Note: the PDK is modified. The flow below ran on IHP SG13G2 with a modified .lib file, in which the cells' delays, pin capacitances and power were randomly rescaled. The results are therefore not those of the original IHP SG13G2. The other PDK files (.lef, .gds, wire RC) are unchanged.

`src/rtl/fifo_access_ctrl.sv`:
```
// fifo_access_ctrl: one-op-per-cycle read/write sequencer for a shared FIFO.
// Optional LEVEL_CNT_EN adds a local occupancy counter and flag cross-check.
module fifo_access_ctrl #(
  parameter int NUM_REQ      = 4,
  parameter int DATA_W       = 8,
  parameter int MAX_RD_BURST = 4,
  parameter int DEPTH        = 15
) (
  input  logic                      clk,
  input  logic                      reset,
  input  logic [NUM_REQ-1:0]        req_valid,
  input  logic [NUM_REQ*DATA_W-1:0] req_data,
  output logic [NUM_REQ-1:0]        req_ready,
  input  logic                      rd_req,
  output logic                      rd_ready,
  output logic                      rd_valid,
  output logic [DATA_W-1:0]         rd_data,
  output logic                      fifo_write_n,
  output logic                      fifo_read_n,
  output logic [DATA_W-1:0]         fifo_data_in,
  input  logic                      fifo_full,
  input  logic                      fifo_empty,
  input  logic [DATA_W-1:0]         fifo_data_out
`ifdef LEVEL_CNT_EN
  ,
  output logic [$clog2(DEPTH+1)-1:0] level,
  output logic                       level_err
`endif
);

  localparam int IW = $clog2(NUM_REQ);

  logic [IW-1:0] last_grant;
  logic [IW-1:0] win_idx;
  logic          win_hit;
  logic [3:0]    rd_streak;
  logic          rd_elig;
  logic          wr_pend;
  logic          wr_elig;
  logic          burst_ok;
  logic          rd_gnt;
  logic          wr_gnt;
  logic          lvl_nf;
  logic          lvl_ne;

`ifdef LEVEL_CNT_EN
  localparam int LW = $clog2(DEPTH+1);
  localparam logic [LW-1:0] LVL_MAX = LW'(DEPTH);

  assign lvl_nf = (level != LVL_MAX);
  assign lvl_ne = (level != '0);
`else
  assign lvl_nf = 1'b1;
  assign lvl_ne = 1'b1;
`endif

  // Eligibility and read-vs-write decision; nothing is granted in reset.
  always_comb begin
    wr_pend  = |req_valid;
    rd_elig  = rd_req & ~fifo_empty & lvl_ne;
    wr_elig  = wr_pend & ~fifo_full & lvl_nf;
    burst_ok = (rd_streak < 4'(MAX_RD_BURST));
    rd_gnt   = reset & rd_elig & (~wr_elig | burst_ok);
    wr_gnt   = reset & wr_elig & ~rd_gnt;
  end

  // Round-robin scan starting just after the last granted producer.
  always_comb begin
    win_idx = '0;
    win_hit = 1'b0;
    for (int k = 1; k <= NUM_REQ; k++) begin
      if (!win_hit &&
          req_valid[(int'(last_grant) + k) % NUM_REQ]) begin
        win_hit = 1'b1;
        win_idx = IW'((int'(last_grant) + k) % NUM_REQ);
      end
    end
  end

  // Drive handshakes, strobes and write data from the grants.
  always_comb begin
    req_ready    = '0;
    fifo_data_in = '0;
    if (wr_gnt && win_hit) begin
      req_ready[win_idx] = 1'b1;
      fifo_data_in = req_data[int'(win_idx)*DATA_W +: DATA_W];
    end
    rd_ready     = rd_gnt;
    fifo_read_n  = rd_gnt;
    fifo_write_n = wr_gnt;
    rd_data      = fifo_data_out;
  end

  // Read data from the FIFO is valid the cycle after the read strobe.
  always_ff @(posedge clk or negedge reset) begin
    if (!reset) rd_valid <= 1'b0;
    else        rd_valid <= rd_gnt;
  end

  // Remember the last writer; producer 0 gets first priority after reset.
  always_ff @(posedge clk or negedge reset) begin
    if (!reset)      last_grant <= IW'(NUM_REQ-1);
    else if (wr_gnt) last_grant <= win_idx;
  end

  // Count reads granted while a writer waits, to bound the read burst.
  always_ff @(posedge clk or negedge reset) begin
    if (!reset)
      rd_streak <= '0;
    else if (!wr_pend || wr_gnt)
      rd_streak <= '0;
    else if (rd_gnt && rd_streak != 4'hF)
      rd_streak <= rd_streak + 4'd1;
  end

`ifdef LEVEL_CNT_EN
  // Local occupancy count tracking our own grants.
  always_ff @(posedge clk or negedge reset) begin
    if (!reset)      level <= '0;
    else if (wr_gnt) level <= level + LW'(1);
    else if (rd_gnt) level <= level - LW'(1);
  end

  // Sticky flag when the FIFO's flags disagree with the local count.
  always_ff @(posedge clk or negedge reset) begin
    if (!reset)
      level_err <= 1'b0;
    else if ((fifo_empty && level != '0) ||
             (fifo_full && level != LVL_MAX))
      level_err <= 1'b1;
  end
`endif

endmodule

```
`config.mk`:
```
export PLATFORM = ihp-sg13g2
export DESIGN_NAME = fifo_access_ctrl
export DESIGN_NICKNAME = d
export VERILOG_FILES = /design/src/rtl/fifo_access_ctrl.sv
export SDC_FILE = /design/constraint.sdc
export NUM_CORES = 1
export LEC_CHECK = 0
export BUFFER_PORTS_ARGS = -buffer_cell sg13g2_buf_4
export CORE_ASPECT_RATIO = 1.4
export CORE_MARGIN = 17
export CORE_UTILIZATION = 35
export DETAILED_ROUTE_END_ITERATION = 8
export LIB_FILES = /design/modified/sg13g2_stdcell_typ_1p20V_25C.lib
export PLACE_DENSITY = 0.66
export SLEW_MARGIN = 5
export SYNTH_ARGS = -nofsm -noshare
export SYNTH_HDL_FRONTEND = slang
export SYNTH_SLANG_ARGS = --single-unit
```
`constraint.sdc`:
```
create_clock -name clk -period 0.9 [get_ports clk]
set_input_delay 0.135 -clock clk [delete_from_list [all_inputs] [get_ports clk]]
set_output_delay 0.135 -clock clk [all_outputs]
set_load 0.05 [all_outputs]
```
`ihp-sg13g2_excerpts/config.mk`:
```
# From ihp-sg13g2/config.mk (excerpt)
# A value set with ?= is a default, which the design's own settings replace.
export DONT_USE_CELLS += \
sg13g2_lgcp_1 \
sg13g2_sighold \
sg13g2_slgcp_1 \
sg13g2_dfrbp_2
export IO_PLACER_V ?= Metal2
export IO_PLACER_H ?= Metal3
export CORE_MARGIN ?= 17.5
export PLACE_DENSITY ?= 0.65
export MIN_ROUTING_LAYER    ?= Metal2
export MAX_ROUTING_LAYER    ?= Metal5
```
`ihp-sg13g2_excerpts/tech.lef`:
```
# From ihp-sg13g2/lef/sg13g2_tech.lef (excerpt)
LAYER Metal2
  TYPE ROUTING ;
  DIRECTION VERTICAL ;
  PITCH 0.48 ;
  WIDTH 0.20 ;
END Metal2
LAYER Metal3
  TYPE ROUTING ;
  DIRECTION HORIZONTAL ;
  PITCH 0.42 ;
  WIDTH 0.20 ;
END Metal3
LAYER Metal4
  TYPE ROUTING ;
  DIRECTION VERTICAL ;
  PITCH 0.48 ;
  WIDTH 0.20 ;
END Metal4
LAYER Metal5
  TYPE ROUTING ;
  DIRECTION HORIZONTAL ;
  PITCH 0.42 ;
  WIDTH 0.20 ;
END Metal5
# From ihp-sg13g2/lef/sg13g2_stdcell.lef (excerpt)
SITE CoreSite
  CLASS CORE ;
  SIZE 0.48 BY 3.78 ;
END CoreSite
```
`ihp-sg13g2_excerpts/setRC.tcl`:
```
# From ihp-sg13g2/setRC.tcl (excerpt)
# Resistance in kohm and capacitance in pF, per um of wire. Final timing uses extracted values instead.
set_layer_rc -layer Metal2 -resistance 2.53519E-03 -capacitance 1.69121E-04
set_layer_rc -layer Metal3 -resistance 1.54329E-03 -capacitance 1.82832E-04
set_layer_rc -layer Metal4 -resistance 6.31424E-04 -capacitance 1.66454E-04
set_layer_rc -layer Metal5 -resistance 6.84051E-04 -capacitance 8.57431E-05
set_wire_rc -signal -resistance 2.07259E-03 -capacitance 1.73072E-04
set_wire_rc -clock -resistance 2.48603E-03 -capacitance 1.44812E-04
```
`ihp-sg13g2_excerpts/modified/cells.lib`:
```
/* Modified .lib (not the original IHP SG13G2 values) */
/* An excerpt, not the whole library; the values are the modified ones that the flow read. Cells:
   for some kinds of gate, the type with the most instances after synthesis of run 1. Some cells of
   the worst setup path after layout of run 1 are included. Delay tables are given for some arcs of
   that path, cut to the rows and columns near its slews and loads. Of an arc's conditions, only
   those that set its delay on the path are kept. Further tables are examples, with their first few
   index points only. Everything else is left out. */
/* /design/modified/sg13g2_stdcell_typ_1p20V_25C.lib (modified) */
library (sg13g2_stdcell_typ_1p20V_25C) {
  delay_model : table_lookup;
  capacitive_load_unit (1,pf);
  leakage_power_unit : "1pW";
  time_unit : "1ns";
  voltage_unit : "1V";
  input_threshold_pct_fall : 50;
  input_threshold_pct_rise : 50;
  nom_voltage : 1.2;
  output_threshold_pct_fall : 50;
  output_threshold_pct_rise : 50;
  slew_lower_threshold_pct_fall : 20;
  slew_lower_threshold_pct_rise : 20;
  slew_upper_threshold_pct_fall : 80;
  slew_upper_threshold_pct_rise : 80;
  power_lut_template (POWER_7x7ds1) {
    variable_1 : input_transition_time;
    variable_2 : total_output_net_capacitance;
  }
  lu_table_template (TIMING_DELAY_7x7ds1) {
    variable_1 : input_net_transition;
    variable_2 : total_output_net_capacitance;
  }
  power_lut_template (passive_POWER_7x1ds1) {
    variable_1 : input_transition_time;
  }
  cell (sg13g2_a21oi_1) {
    area : 9.072;
    cell_leakage_power : 187.742;
    pin (Y) {
      direction : "output";
      function : "!((A1*A2)+B1)";
      max_capacitance : 0.3;
    }
    pin (A1) {
      direction : "input";
      capacitance : 0.0029235;
    }
    pin (A2) {
      direction : "input";
      capacitance : 0.00295801;
    }
    pin (B1) {
      direction : "input";
      capacitance : 0.00279194;
    }
  }
  cell (sg13g2_a22oi_1) {
    area : 10.8486;
    pin (Y) {
      direction : "output";
      function : "!((A1*A2)+(B1*B2))";
      max_capacitance : 0.3;
      timing () {
        related_pin : "B1";
        timing_sense : negative_unate;
        timing_type : combinational;
        when : "(A1 * !A2)";
        cell_rise (TIMING_DELAY_7x7ds1) {
          index_1 ("0.0186, 0.0966, 0.174");
          index_2 ("0.001, 0.0234");
          values ( \
            "0.0450396, 0.149535", \
            "0.0691989, 0.177929", \
            "0.0856779, 0.205111" \
          );
        }
      }
    }
    pin (A1) {
      direction : "input";
      capacitance : 0.0030105;
    }
    pin (A2) {
      direction : "input";
      capacitance : 0.00300282;
    }
    pin (B1) {
      direction : "input";
      capacitance : 0.00294673;
    }
    pin (B2) {
      direction : "input";
      capacitance : 0.00292493;
    }
  }
  cell (sg13g2_and2_1) {
    area : 9.072;
    cell_leakage_power : 225.68;
    pin (X) {
      direction : "output";
      function : "(A*B)";
      max_capacitance : 0.3;
    }
    pin (A) {
      direction : "input";
      capacitance : 0.0032799;
    }
    pin (B) {
      direction : "input";
      capacitance : 0.00327159;
    }
  }
  cell (sg13g2_and2_2) {
    area : 10.8864;
    pin (X) {
      direction : "output";
      function : "(A*B)";
      max_capacitance : 0.6;
      timing () {
        related_pin : "A";
        timing_sense : positive_unate;
        timing_type : combinational;
        cell_fall (TIMING_DELAY_7x7ds1) {
          index_1 ("0.0186, 0.0966, 0.174");
          index_2 ("0.001, 0.0468");
          values ( \
            "0.0488041, 0.0936572", \
            "0.0755104, 0.121102", \
            "0.0938329, 0.140855" \
          );
        }
      }
    }
    pin (A) {
      direction : "input";
      capacitance : 0.00327485;
    }
    pin (B) {
      direction : "input";
      capacitance : 0.00329365;
    }
  }
  cell (sg13g2_buf_1) {
    area : 7.2576;
    cell_leakage_power : 115.833;
    pin (X) {
      direction : "output";
      function : "A";
      max_capacitance : 0.3;
    }
    pin (A) {
      direction : "input";
      capacitance : 0.00291977;
    }
  }
  cell (sg13g2_buf_4) {
    area : 14.5152;
    pin (X) {
      direction : "output";
      function : "A";
      max_capacitance : 1.2;
      timing () {
        related_pin : "A";
        timing_sense : positive_unate;
        timing_type : combinational;
        cell_rise (TIMING_DELAY_7x7ds1) {
          index_1 ("0.0186, 0.0966, 0.174");
          index_2 ("0.001, 0.0936, 0.156");
          values ( \
            "0.0524384, 0.108389, 0.140966", \
            "0.0832959, 0.140122, 0.172529", \
            "0.105131, 0.163787, 0.196069" \
          );
        }
      }
    }
    pin (A) {
      direction : "input";
      capacitance : 0.00477577;
    }
  }
  cell (sg13g2_dfrbpq_1) {
    area : 48.9888;
    cell_leakage_power : 765.774;
    pin (Q) {
      direction : "output";
      function : "IQ";
      max_capacitance : 0.3;
    }
    pin (CLK) {
      direction : "input";
      capacitance : 0.00290816;
      internal_power () {
        rise_power (passive_POWER_7x1ds1) {
          index_1 ("0.0186, 0.0966, 0.174");
          values ( \
            "0.0131457, 0.012686, 0.0127174" \
          );
        }
      }
    }
    pin (D) {
      direction : "input";
      capacitance : 0.0014906;
    }
    pin (RESET_B) {
      direction : "input";
      capacitance : 0.00534099;
    }
    ff (IQ,IQN) {
      clear : "RESET_B'";
      clocked_on : "CLK";
      next_state : "D";
    }
  }
  cell (sg13g2_dfrbpq_2) {
    area : 50.8032;
    pin (Q) {
      direction : "output";
      function : "IQ";
      max_capacitance : 0.6;
      timing () {
        related_pin : "CLK";
        timing_sense : non_unate;
        timing_type : rising_edge;
        cell_fall (TIMING_DELAY_7x7ds1) {
          index_1 ("0.0186, 0.0966, 0.174");
          index_2 ("0.001, 0.0468");
          values ( \
            "0.125097, 0.171877", \
            "0.15328, 0.200006", \
            "0.172266, 0.218988" \
          );
        }
      }
    }
    pin (CLK) {
      direction : "input";
      capacitance : 0.00291801;
    }
    pin (D) {
      direction : "input";
      capacitance : 0.00149444;
    }
    pin (RESET_B) {
      direction : "input";
      capacitance : 0.00538726;
    }
    ff (IQ,IQN) {
      clear : "RESET_B'";
      clocked_on : "CLK";
      next_state : "D";
    }
  }
  cell (sg13g2_inv_1) {
    area : 5.4432;
    cell_leakage_power : 114.036;
    pin (Y) {
      direction : "output";
      function : "!(A)";
      max_capacitance : 0.3;
      timing () {
        related_pin : "A";
        timing_sense : negative_unate;
        timing_type : combinational;
        cell_rise (TIMING_DELAY_7x7ds1) {
          index_1 ("0.0186, 0.0966, 0.174");
          index_2 ("0.001, 0.0234, 0.039");
          values ( \
            "0.0162461, 0.0670686, 0.101228", \
            "0.0314684, 0.100629, 0.13615", \
            "0.0390728, 0.127214, 0.166877" \
          );
        }
      }
    }
    pin (A) {
      direction : "input";
      capacitance : 0.00278143;
    }
  }
  cell (sg13g2_mux2_1) {
    area : 18.144;
    cell_leakage_power : 354.728;
    pin (X) {
      direction : "output";
      function : "(!S*A0)+(S*A1)";
      max_capacitance : 0.3;
      timing () {
        related_pin : "S";
        timing_sense : negative_unate;
        timing_type : combinational;
        when : "(A0 * !A1)";
        cell_fall (TIMING_DELAY_7x7ds1) {
          index_1 ("0.0186, 0.0966, 0.174");
          index_2 ("0.001, 0.0234, 0.039");
          values ( \
            "0.127518, 0.188309, 0.221546", \
            "0.158233, 0.218957, 0.252306", \
            "0.177805, 0.238421, 0.271907" \
          );
        }
      }
      internal_power () {
        related_pin : "S";
        rise_power (POWER_7x7ds1) {
          index_1 ("0.0186, 0.0966");
          index_2 ("0.001, 0.0234, 0.039");
          values ( \
            "0.0115275, 0.0120109, 0.0120458", \
            "0.0114115, 0.0118703, 0.0119445" \
          );
        }
      }
    }
    pin (A0) {
      direction : "input";
      capacitance : 0.00258591;
    }
    pin (A1) {
      direction : "input";
      capacitance : 0.00268269;
    }
    pin (S) {
      direction : "input";
      capacitance : 0.00469679;
    }
  }
  cell (sg13g2_nand3_1) {
    area : 9.072;
    cell_leakage_power : 137.752;
    pin (Y) {
      direction : "output";
      function : "!(A*B*C)";
      max_capacitance : 0.3;
      timing () {
        related_pin : "A";
        timing_sense : negative_unate;
        timing_type : combinational;
        cell_rise (TIMING_DELAY_7x7ds1) {
          index_1 ("0.0186, 0.0966, 0.174");
          index_2 ("0.001, 0.0234");
          values ( \
            "0.0171645, 0.0598894", \
            "0.0330271, 0.0886866", \
            "0.0408985, 0.11157" \
          );
        }
      }
    }
    pin (A) {
      direction : "input";
      capacitance : 0.00319654;
    }
    pin (B) {
      direction : "input";
      capacitance : 0.00334053;
    }
    pin (C) {
      direction : "input";
      capacitance : 0.00330688;
    }
  }
  cell (sg13g2_nor2b_1) {
    area : 9.072;
    cell_leakage_power : 181.059;
    pin (Y) {
      direction : "output";
      function : "!(A+!B_N)";
      max_capacitance : 0.3;
      timing () {
        related_pin : "A";
        timing_sense : negative_unate;
        timing_type : combinational;
        cell_rise (TIMING_DELAY_7x7ds1) {
          index_1 ("0.0186, 0.0966");
          index_2 ("0.001, 0.0234, 0.039");
          values ( \
            "0.0211932, 0.100853, 0.154954", \
            "0.0349525, 0.122016, 0.176186" \
          );
        }
      }
    }
    pin (A) {
      direction : "input";
      capacitance : 0.0032743;
    }
    pin (B_N) {
      direction : "input";
      capacitance : 0.00253784;
    }
  }
  cell (sg13g2_o21ai_1) {
    area : 9.072;
    cell_leakage_power : 249.481;
    pin (Y) {
      direction : "output";
      function : "!((A1+A2)*B1)";
      max_capacitance : 0.3;
      timing () {
        related_pin : "A1";
        timing_sense : negative_unate;
        timing_type : combinational;
        cell_rise (TIMING_DELAY_7x7ds1) {
          index_1 ("0.0186, 0.0966");
          index_2 ("0.001, 0.0234, 0.039");
          values ( \
            "0.0441154, 0.147594, 0.218449", \
            "0.0629299, 0.168981, 0.240024" \
          );
        }
      }
      internal_power () {
        related_pin : "B1";
        rise_power (POWER_7x7ds1) {
          index_1 ("0.0186, 0.0966");
          index_2 ("0.001, 0.0234");
          values ( \
            "0.00119104, 0.00155222", \
            "0.00108318, 0.00138622" \
          );
        }
      }
    }
    pin (A1) {
      direction : "input";
      capacitance : 0.00357384;
    }
    pin (A2) {
      direction : "input";
      capacitance : 0.00354104;
    }
    pin (B1) {
      direction : "input";
      capacitance : 0.00340221;
    }
  }
  cell (sg13g2_or2_1) {
    area : 9.072;
    cell_leakage_power : 108.001;
    pin (X) {
      direction : "output";
      function : "(A+B)";
      max_capacitance : 0.3;
    }
    pin (A) {
      direction : "input";
      capacitance : 0.00293781;
    }
    pin (B) {
      direction : "input";
      capacitance : 0.00273357;
    }
  }
  cell (sg13g2_or3_1) {
    area : 12.7008;
    pin (X) {
      direction : "output";
      function : "(A+B+C)";
      max_capacitance : 0.3;
      timing () {
        related_pin : "C";
        timing_sense : positive_unate;
        timing_type : combinational;
        cell_fall (TIMING_DELAY_7x7ds1) {
          index_1 ("0.0186, 0.0966");
          index_2 ("0.001, 0.0234");
          values ( \
            "0.0946176, 0.157382", \
            "0.118696, 0.182008" \
          );
        }
      }
    }
    pin (A) {
      direction : "input";
      capacitance : 0.00308713;
    }
    pin (B) {
      direction : "input";
      capacitance : 0.00300788;
    }
    pin (C) {
      direction : "input";
      capacitance : 0.00285967;
    }
  }
  cell (sg13g2_xnor2_1) {
    area : 14.5152;
    cell_leakage_power : 290.203;
    pin (Y) {
      direction : "output";
      function : "!(A^B)";
      max_capacitance : 0.3;
      timing () {
        related_pin : "A";
        timing_sense : non_unate;
        timing_type : combinational;
        cell_rise (TIMING_DELAY_7x7ds1) {
          index_1 ("0.0186, 0.0966, 0.174");
          index_2 ("0.001, 0.0234, 0.039");
          values ( \
            "0.0440608, 0.150996, 0.223841", \
            "0.0663696, 0.177052, 0.250192", \
            "0.0802282, 0.199557, 0.273329" \
          );
        }
      }
    }
    pin (A) {
      direction : "input";
      capacitance : 0.00573423;
    }
    pin (B) {
      direction : "input";
      capacitance : 0.00519008;
    }
  }
}
```
The following results are with the modified .lib, not the original.
### The excerpt's cells in the synthesized netlist of run 1

Cells by type
* o21ai_1: count 44, area of all instances 399.2 sq um
* inv_1: count 20, area of all instances 108.9 sq um
* nand3_1: count 17, area of all instances 154.2 sq um
* buf_1: count 13, area of all instances 94.3 sq um
* a21oi_1: count 12, area of all instances 108.9 sq um
* and2_1: count 12, area of all instances 108.9 sq um
* mux2_1: count 10, area of all instances 181.4 sq um
* nor2b_1: count 9, area of all instances 81.6 sq um
* dfrbpq_1: count 7, area of all instances 342.9 sq um
* buf_4: count 5, area of all instances 72.6 sq um
* or2_1: count 5, area of all instances 45.4 sq um
* or3_1: count 2, area of all instances 25.4 sq um
* xnor2_1: count 1, area of all instances 14.5 sq um
* a22oi_1: count 1, area of all instances 10.8 sq um
* other types (15): count 26, area of all instances 284.9 sq um
* total: count 184, area of all instances 2033.9 sq um

### Slew, load and delay along the final worst setup path of run 1

Loads are pin plus wire capacitance. Wire resistance can move a delay away from a plain table lookup.

* path kind: reg2out
* clock arrival at the launching flip-flop: 0.1217 ns

Arcs
* dfrbpq_2: timing arc CLK to Q, edge in and out rise to fall, input wire delay 0.0000 ns, input transition 0.0276 ns, output load 0.0136 pF, cell delay 0.1412 ns
* and2_2: timing arc A to X, edge in and out fall to fall, input wire delay 0.0002 ns, input transition 0.0255 ns, output load 0.0097 pF, cell delay 0.0597 ns
* or3_1: timing arc C to X, edge in and out fall to fall, input wire delay 0.0001 ns, input transition 0.0211 ns, output load 0.0071 pF, cell delay 0.1126 ns
* a22oi_1: timing arc B1 to Y, edge in and out fall to rise, input wire delay 0.0001 ns, input transition 0.0378 ns, output load 0.0110 pF, cell delay 0.0980 ns
* buf_4: timing arc A to X, edge in and out rise to rise, input wire delay 0.0001 ns, input transition 0.1007 ns, output load 0.0501 pF, cell delay 0.1141 ns
* mux2_1: timing arc S to X, edge in and out rise to fall, input wire delay 0.0011 ns, input transition 0.0491 ns, output load 0.0058 pF, cell delay 0.1526 ns
* o21ai_1: timing arc A1 to Y, edge in and out fall to rise, input wire delay 0.0001 ns, input transition 0.0384 ns, output load 0.0068 pF, cell delay 0.0758 ns
* buf_4: timing arc A to X, edge in and out rise to rise, input wire delay 0.0000 ns, input transition 0.0664 ns, output load 0.0529 pF, cell delay 0.1026 ns

* data arrival time: 0.9803 ns
* required time: 0.7650 ns
* path slack: -0.2153 ns

The following results are with the modified .lib, not the original.
==> results.ini, run 1 <==
[detailed_routing]
initialDrtViolationCount=76
routed_wl_um=5720
vias=1480
drc=0
post_drt_via_cell_ratio=5.52
wire_per_inst_um=21.4
drt_first_pass_iters=4
ant_nets=0

[final_layout]
area_delta_synth_final_pct=54.7
antenna_cells=0
final_area_um2=3150
fin_util=0.567
nNetsFinal=318
drive_gt1_frac=0.321
instances_no_fill=268

[synth]
synthTopCellsByCount=44 x o21ai_1, 20 x inv_1, 17 x nand3_1
synth_nets=233
ys.flop_type=dfrbpq_1
yosysMostFrequentCell=o21ai_1
synth_warnings=1
synth-seq-cells=7
syn_inst=184
synth_area_um2=2030
yosys-top-cells-area=o21ai_1 20%, dfrbpq_1 17%, mux2_1 8.9%
synthDistinctLibCells=29
synth_top_area_frac=0.196
syn_avg_cell_area_um2=11.1
yosysSeqAreaShare=0.169
synth_top_cell_by_area=o21ai_1

[sta]
period_share=1.24
rsz0062_at_grt=true
clock_skew_ns=0.0000944
fin_crit_ns=1.12
setup_violations=12
hold_viol_final=0
slew-limit-headroom=0.931
final.setup.worst_slack_ns=-0.215
fmax_mhz=897
tightest_slew_ns=0.174
final_max_slew_viol_count=0
fanout_violations=0

[floorplanning]
die_x_um=98.4
taps=0
die_h_um=124
num_io_pins=73
fp.dieArea_um2=12200
num_rows=23
core_area_um2=5550
start_util=0.366

[place]
place_area_um2=2940
hpwl_um=4420
gp_congestion=0.537
dpl.cell_count=254
numPortBuffers=56

[worst_setup_path]
crit_top_cell=buf_4
path_class=reg2out
critPathLaunchType=register
required_ns=0.76
worst_path_max_delay_cell=mux2_1
crit_buf_inv=2
cp-end-kind=output pin
arrival_ns=0.98
crit_chain=and2_2 -> or3_1 -> a22oi_1 -> buf_4 -> mux2_1 -> o21ai_1 -> buf_4
critPathTopFamily=buffers and inverters
crit_fanout=8
slowest_delay_ns=0.15

[power_and_ir_drop]
p_int_uw=1220
clockPowerShare=0.110
power_uw=1930
p_leak_uw=0.266
seqPwrFrac=0.324
netSwitchingFraction=0.365
powerDensity_nw_per_um2=613
vdd_drop_max_uv=5350
netSwitchingPower_uw=704
power_frac_comb=0.566

[cts]
clkTransAtPathRegs_ns=0.03
cts.sinks=7
cts-buffers-inserted=3
ctsHoldBuffers=0
cts_tree=done
clockBufferDepth=2
cts_root_buf=buf_4
clk_latency_ns=0.12
cts_htree_levels=1

[global_route]
grt.overflow.total=0
grt_pass1_wl_um=9380
grt_start_max_net_pins=9
antenna_found_initial=0
grt_pass1_vias=1561
track_usage=0.0685

[worst_hold_path]
hold_class=in2async

[run_status]
outcome=complete, but fails checks
violations=negative setup slack

[flow_run]
drv_cap=0

-- path summary, 6_finish.rpt --
check	start	to	slack, ns	depth (start not counted)
min in group clk	rd_req	rd_valid$_DFF_PN0_	0.17	3
hold / removal	reset	last_grant[0]$_DFFE_PN1P_	0.16	1
setup / recovery	last_grant[0]$_DFFE_PN1P_	fifo_data_in[5]	-0.22	7
hold reg to reg	rd_streak[3]$_DFFE_PN0P_	rd_streak[3]$_DFFE_PN0P_	0.26	2
max in group asynchronous	reset	rd_streak[1]$_DFFE_PN0P_	0.60	2
setup reg to reg	last_grant[0]$_DFFE_PN1P_	last_grant[1]$_DFFE_PN1P_	0.11	8
-- power by group through the flow --
stage | clock network (µW) | registers (µW) | logic, µW
after floorplan | 0 | 615 | 756
after global placement | 0 | 623 | 985
after detailed placement | 0 | 622 | 991
after CTS | 217 | 623 | 1060
after global routing | 238 | 629 | 1190
final | 212 | 624 | 1090
-- layout make-up --
type,count,area [µm²]
clock buffer,4,50.8
fill,342,2400
inverter,20,109
multi-input combinational,137,1410
sequential,7,348
timing repair buffer,100,1230
-- stage by stage --
stage / hold slack (ns) / TNS (ns) / worst slack (ns)
5_1_grt: 0.156 / -3.25 / -0.298
3_3_place_gp: 0.242 / -1.17 / -0.129
6_report: 0.158 / -2.17 / -0.215
3_5_place_dp: 0.253 / -1.28 / -0.148
2_1_floorplan: 0.208 / -2.20 / -0.275
4_1_cts: 0.155 / -1.96 / -0.209
-- kinds of logic after synthesis --
family | count (synthesis) | share of synthesized area
AOI/OAI and AO/OA | 59 | 0.269
xor gates and xnor gates | 1 | 0.00714
buffers and inverters | 40 | 0.152
DFF | 7 | 0.169
muxes | 10 | 0.0892
and+or+nand+nor | 67 | 0.314
-- metal layers --
metal / wire length (µm) / GRT usage
Metal4: 155 / 0.00313
Metal2: 3290 / 0.182
Metal5: 4 / 0
Metal3: 2270 / 0.0974
-- placed cells by master, fill, tap and decap left out, types with 3 or more instances in the layout --
| master | instances |
|---|---|
| buf_4 | 56 |
| o21ai_1 | 44 |
| buf_1 | 32 |
| inv_1 | 20 |
| nand3_1 | 17 |
| and2_1 | 10 |
| mux2_1 | 10 |
| a21oi_1 | 10 |
| buf_2 | 10 |
| nor2b_1 | 8 |
| nor2_1 | 6 |
| buf_8 | 6 |
| or2_1 | 5 |
| dfrbpq_1 | 4 |
| nor2b_2 | 3 |
| dfrbpq_2 | 3 |
-- what timing repair did --
action | in CTS | in global routing
pin swaps | 8 | 7
setup buffers | 10 | 1
endpoints found under the setup margin | 12 | 16
resized for setup | 10 | 9
-- sequential cells by signal (all words and copies together), names as in the netlist --
| signal | count |
|---|---|
| last_grant | 2 |
| rd_streak | 4 |
| rd_valid | 1 |
Note: power is estimated with default switching activity, not from simulation.
==> inputs of run 2 (changes only) <==
CORE_MARGIN = 25   (was 17)
The following results are with the modified .lib, not the original.
==> run 2 against run 1 <==
The flow still finishes with violations (negative setup slack). Global-route usage is 1.5 points lower. Non-clock buffer count is 5 higher. Sequential power about the same. Highest routed layer is now Metal4. Setup slack improved by 0.0062 ns. Largest cell class unchanged. Combinational power increased by 4%. Largest power group unchanged. Wire length is 6.6% higher. Die area rose by 31%.
==> results.ini, run 2 (synthesis gave the netlist of run 1 again) <==
[sta]
hold_viol_final=0
holdWs_ns=0.162
fanout_violations=0
slew-limit-headroom=0.930
fmax_mhz=902
rsz0062_at_grt=true
fin_crit_ns=1.11
clock_skew_ns=0.00117
setup_violations=12
period_share=1.23
tightest_slew_ns=0.175
final_max_slew_viol_count=0
final.setup.worst_slack_ns=-0.209

[flow_run]
drv_cap=0

[cts]
cts.sinks=7
cts_tree=done
cts-buffers-inserted=3
clkTransAtPathRegs_ns=0.03
clockBufferDepth=2
cts_htree_levels=1
cts_root_buf=buf_4
clk_latency_ns=0.12
ctsHoldBuffers=0

[detailed_routing]
routed_wl_um=6100
wire_per_inst_um=22.3
wl_metal3_um=2200
drt_first_pass_iters=4
drc=0
routed-wl-metal4_um=67
ant_nets=0
initialDrtViolationCount=103
vias=1402
post_drt_via_cell_ratio=5.14
wl_metal2_um=3830

[place]
place_area_um2=2990
dpl.cell_count=258
numPortBuffers=56
hpwl_um=5120
gp_congestion=0.517

[final_layout]
fillerInstances=356
antenna_cells=0
largest_reg_flops=4
layout_commonest_cell=buf_4
mostFrequentLayoutCells=56 x buf_4, 44 x o21ai_1, 39 x buf_1, 20 x inv_1, 17 x nand3_1
nNetsFinal=323
reg_top3=rd_streak: 4 flops, last_grant: 2 flops, rd_valid: 1 flops
final_area_um2=3180
drive_gt1_frac=0.304
instances_no_fill=273
regMostFlops=rd_streak
area_delta_synth_final_pct=56.6

[worst_hold_path]
hold_class=in2async

[global_route]
grt_pass1_wl_um=9350
grt.overflow.total=0
track_usage=0.0532
grt_start_max_net_pins=9
grt_pass1_vias=1482
antenna_found_initial=0

[worst_setup_path]
ff2ff_path_depth=6
crit_chain=and2_2 -> or3_1 -> a22oi_1 -> buf_2 -> buf_8 -> mux2_1 -> o21ai_1 -> buf_4
worst_path_max_delay_cell=dfrbpq_2
crit_fanout=8
cp-end-kind=output pin
slowest_delay_ns=0.14
path_class=reg2out
critPathLaunchType=register
required_ns=0.76
arrival_ns=0.97

[power_and_ir_drop]
powerDensity_nw_per_um2=615
p_leak_uw=0.256
power_frac_comb=0.575
netSwitchingPower_uw=706
clockPowerShare=0.105
seqPwrFrac=0.320
netSwitchingFraction=0.361
p_int_uw=1250
power_uw=1960
vdd_drop_max_uv=7990

[floorplanning]
die_h_um=140
taps=0
num_io_pins=73
fp.dieArea_um2=16000
core_area_um2=5550
start_util=0.366
die_x_um=114
num_rows=23

[run_status]
outcome=complete, but fails checks
violations=negative setup slack

[run 2: power groups by stage]
stage	Combinational (µW)	Sequential, µW	Clock (µW)
2_1_floorplan	756	615	0
3_3_place_gp	1030	623	0
5_1_grt	1220	631	226
4_1_cts	1090	623	210
3_5_place_dp	1040	623	0
6_report	1130	626	205
[run 2: path summary, 6_finish.rpt]
path	from	to	slack [ns]
min in group clk	rd_req	rd_valid$_DFF_PN0_	0.18
hold / removal	reset	last_grant[0]$_DFFE_PN1P_	0.16
setup reg to reg	rd_streak[3]$_DFFE_PN0P_	rd_streak[1]$_DFFE_PN0P_	0.14
setup / recovery	last_grant[0]$_DFFE_PN1P_	fifo_data_in[4]	-0.21
hold reg to reg	rd_streak[3]$_DFFE_PN0P_	rd_streak[3]$_DFFE_PN0P_	0.25
max in group asynchronous	reset	rd_streak[1]$_DFFE_PN0P_	0.61
[run 2: stage by stage]
step                      setup TNS, ns  utilization  worst slack (ns)
after floorplan                   -2.20            -            -0.275
after global placement            -1.96        0.539            -0.161
after detailed placement          -1.92        0.539            -0.160
after CTS                         -2.02        0.562            -0.200
after global routing              -2.94        0.574            -0.283
final                             -2.08        0.574            -0.209
[run 2: timing repair]
action                     CTS  global route
pin swaps                   10             9
setup endpoints to repair   14            14
setup buffers                6             6
gates resized for setup      6             8
[run 2: cell type report]
cell class / instances / area (µm²) / area share
clock buffers: 4 / 50.8 / 0.0160
repair buffers: 105 / 1260 / 0.395
inverters: 20 / 109 / 0.0342
multi-input cells: 137 / 1420 / 0.446
flip-flops and latches: 7 / 347 / 0.109
[run 2: worst max-delay path, delay by kind of cell, from the launching register on]
family,cells,cell delay [ns]
buf+inv,3,0.24
mux,1,0.14
flops,1,0.14
simple gates,2,0.18
compound gates,2,0.15
[run 2: routing by layer]
layer / global-route usage / share of wire
Metal3: 0.0701 / 0.36
Metal4: 0 / 0.011
Metal5: 0 / 0
Metal2: 0.151 / 0.63
==> inputs of run 3 (changes only) <==
SETUP_SLACK_MARGIN = 0.15   (was not set)
The following results are with the modified .lib, not the original.
==> run 3 against run 2 <==
The run still ends with negative setup slack unresolved. Flip-flop and latch count stayed put. Combinational power is essentially flat. Non-clock buffer count increased by 2. Critical path type unchanged. Highest routed layer unchanged.
==> results.ini, run 3 (synthesis gave the netlist of run 1 again) <==
[global_route]
grt_pass1_vias=1414
globalRoutemetal2Util=0.146
gr-usage-metal4=0
grt_pass1_wl_um=9270
antenna_found_initial=0
grt.overflow.total=0
use_metal3=0.0720
track_usage=0.0525
busiest_layer=Metal2
grt_start_max_net_pins=9

[power_and_ir_drop]
power_uw=1980
powerDensity_nw_per_um2=594
p_leak_uw=0.255
vdd_drop_max_uv=5700

[place]
numPortBuffers=56
dpl.cell_count=256
gp_congestion=0.515
hpwl_um=5120
place_area_um2=2980

[floorplanning]
fp.dieArea_um2=16000
taps=0
core_area_um2=5550
num_io_pins=73
die_x_um=114
num_rows=23
die_h_um=140
start_util=0.366

[final_layout]
area_delta_synth_final_pct=63.6
antenna_cells=0
final_area_um2=3330
reg_top3=rd_streak: 4 flops, last_grant: 2 flops, rd_valid: 1 flops
mostFrequentLayoutCells=53 x buf_4, 44 x o21ai_1, 35 x buf_1, 20 x inv_1, 17 x nand3_1
fillerInstances=318
layout_commonest_cell=buf_4
drive_gt1_frac=0.338
instances_no_fill=275
regMostFlops=rd_streak
nNetsFinal=325
largest_reg_flops=4

[worst_setup_path]
crit_start=last_grant[0]$_DFFE_PN1P_
crit_buf_inv=2
worst_path_max_delay_cell=mux2_1
ff2ff_path_depth=10
required_ns=0.76
reg2reg_slack_ns=0.01
worst-path-stages=7
crit_chain=and2_1 -> or3_1 -> a22oi_1 -> buf_2 -> mux2_1 -> o21ai_1 -> buf_4
slowest_delay_ns=0.15
timing.rr.end=last_grant[0]$_DFFE_PN1P_
arrival_ns=0.98
cp-end-kind=output pin
critPathLaunchType=register
critPathTopFamily=buffers and inverters
path_class=reg2out
crit_fanout=5
r2r-start=last_grant[0]$_DFFE_PN1P_
cp-endpoint=fifo_data_in[5]

[detailed_routing]
drt_first_pass_iters=4
wire_per_inst_um=22.8
routed_wl_um=6260
initialDrtViolationCount=89
ant_nets=0
post_drt_via_cell_ratio=5.36
vias=1475
drc=0

[sta]
setup_tns_ns=-2.23
fin_crit_ns=1.11
fanout_violations=0
slew-limit-headroom=0.926
rsz0062_at_grt=true
hold_viol_final=0
setup_violations=12
period_share=1.24
final_max_slew_viol_count=0
final.setup.worst_slack_ns=-0.213
fmax_mhz=899
tightest_slew_ns=0.185
clock_skew_ns=0.00164
holdWs_ns=0.161

[run_status]
violations=negative setup slack
outcome=complete, but fails checks

[worst_hold_path]
hold_class=in2async

[flow_run]
drv_cap=0

[cts]
clk_latency_ns=0.12
cts_root_buf=buf_4
cts-buffers-inserted=3
clkTransAtPathRegs_ns=0.03
cts_tree=done
ctsHoldBuffers=0
cts_htree_levels=1
clockBufferDepth=2
cts.sinks=7

run 3: final cells by class:
type / instances / area (µm²) / area share
Inverter: 20 / 109 / 0.0327
Sequential cell: 7 / 350 / 0.105
Clock buffer: 4 / 50.8 / 0.0153
Timing Repair Buffer: 107 / 1380 / 0.416
Multi-Input combinational cell: 137 / 1430 / 0.431
run 3: worst register-to-register path, stage delays in order (launching register included):
cell and delay, ns:
dfrbpq_2 0.14, and2_1 0.05, or3_1 0.12, a22oi_1 0.11, buf_1 0.07, buf_1 0.04
buf_1 0.04, buf_1 0.05, buf_2 0.06, buf_1 0.05, mux2_1 0.07
run 3: metrics by stage:
stage          utilization  setup slack (ns)
4_1_cts              0.575            -0.216
3_3_place_gp         0.536            -0.143
5_1_grt              0.600            -0.278
2_1_floorplan            -            -0.273
6_report             0.600            -0.213
3_5_place_dp         0.536            -0.153
run 3: layer usage:
layer	share of wire	wire length (µm)
Metal4	0.021	132
Metal3	0.37	2290
Metal2	0.61	3840
Metal5	0	0
run 3: worst min-delay path by stage:
stage	endpoint	slack, ns	depth (start not counted)	start
6_report	rd_valid$_DFF_PN0_	0.16	1	reset
5_1_grt	rd_valid$_DFF_PN0_	0.15	1	reset
4_1_cts	rd_valid$_DFF_PN0_	0.16	1	reset
3_5_place_dp	rd_streak[2]$_DFFE_PN0P_	0.24	2	rd_streak[2]$_DFFE_PN0P_
3_3_place_gp	rd_streak[2]$_DFFE_PN0P_	0.23	2	rd_streak[2]$_DFFE_PN0P_
2_1_floorplan	last_grant[1]$_DFFE_PN1P_	0.21	0	reset
run 3: timing repair:
item | in CTS | in global routing
setup buffers | 9 | 6
pin swaps | 19 | 19
endpoints found under the setup margin | 18 | 21
resized for setup | 14 | 16
run 3: power by group:
part / internal, µW / total [µW] / switching [µW]
Sequential: 593 / 626 / 33.0
Combinational: 546 / 1140 / 596
Clock: 117 / 209 / 92.0
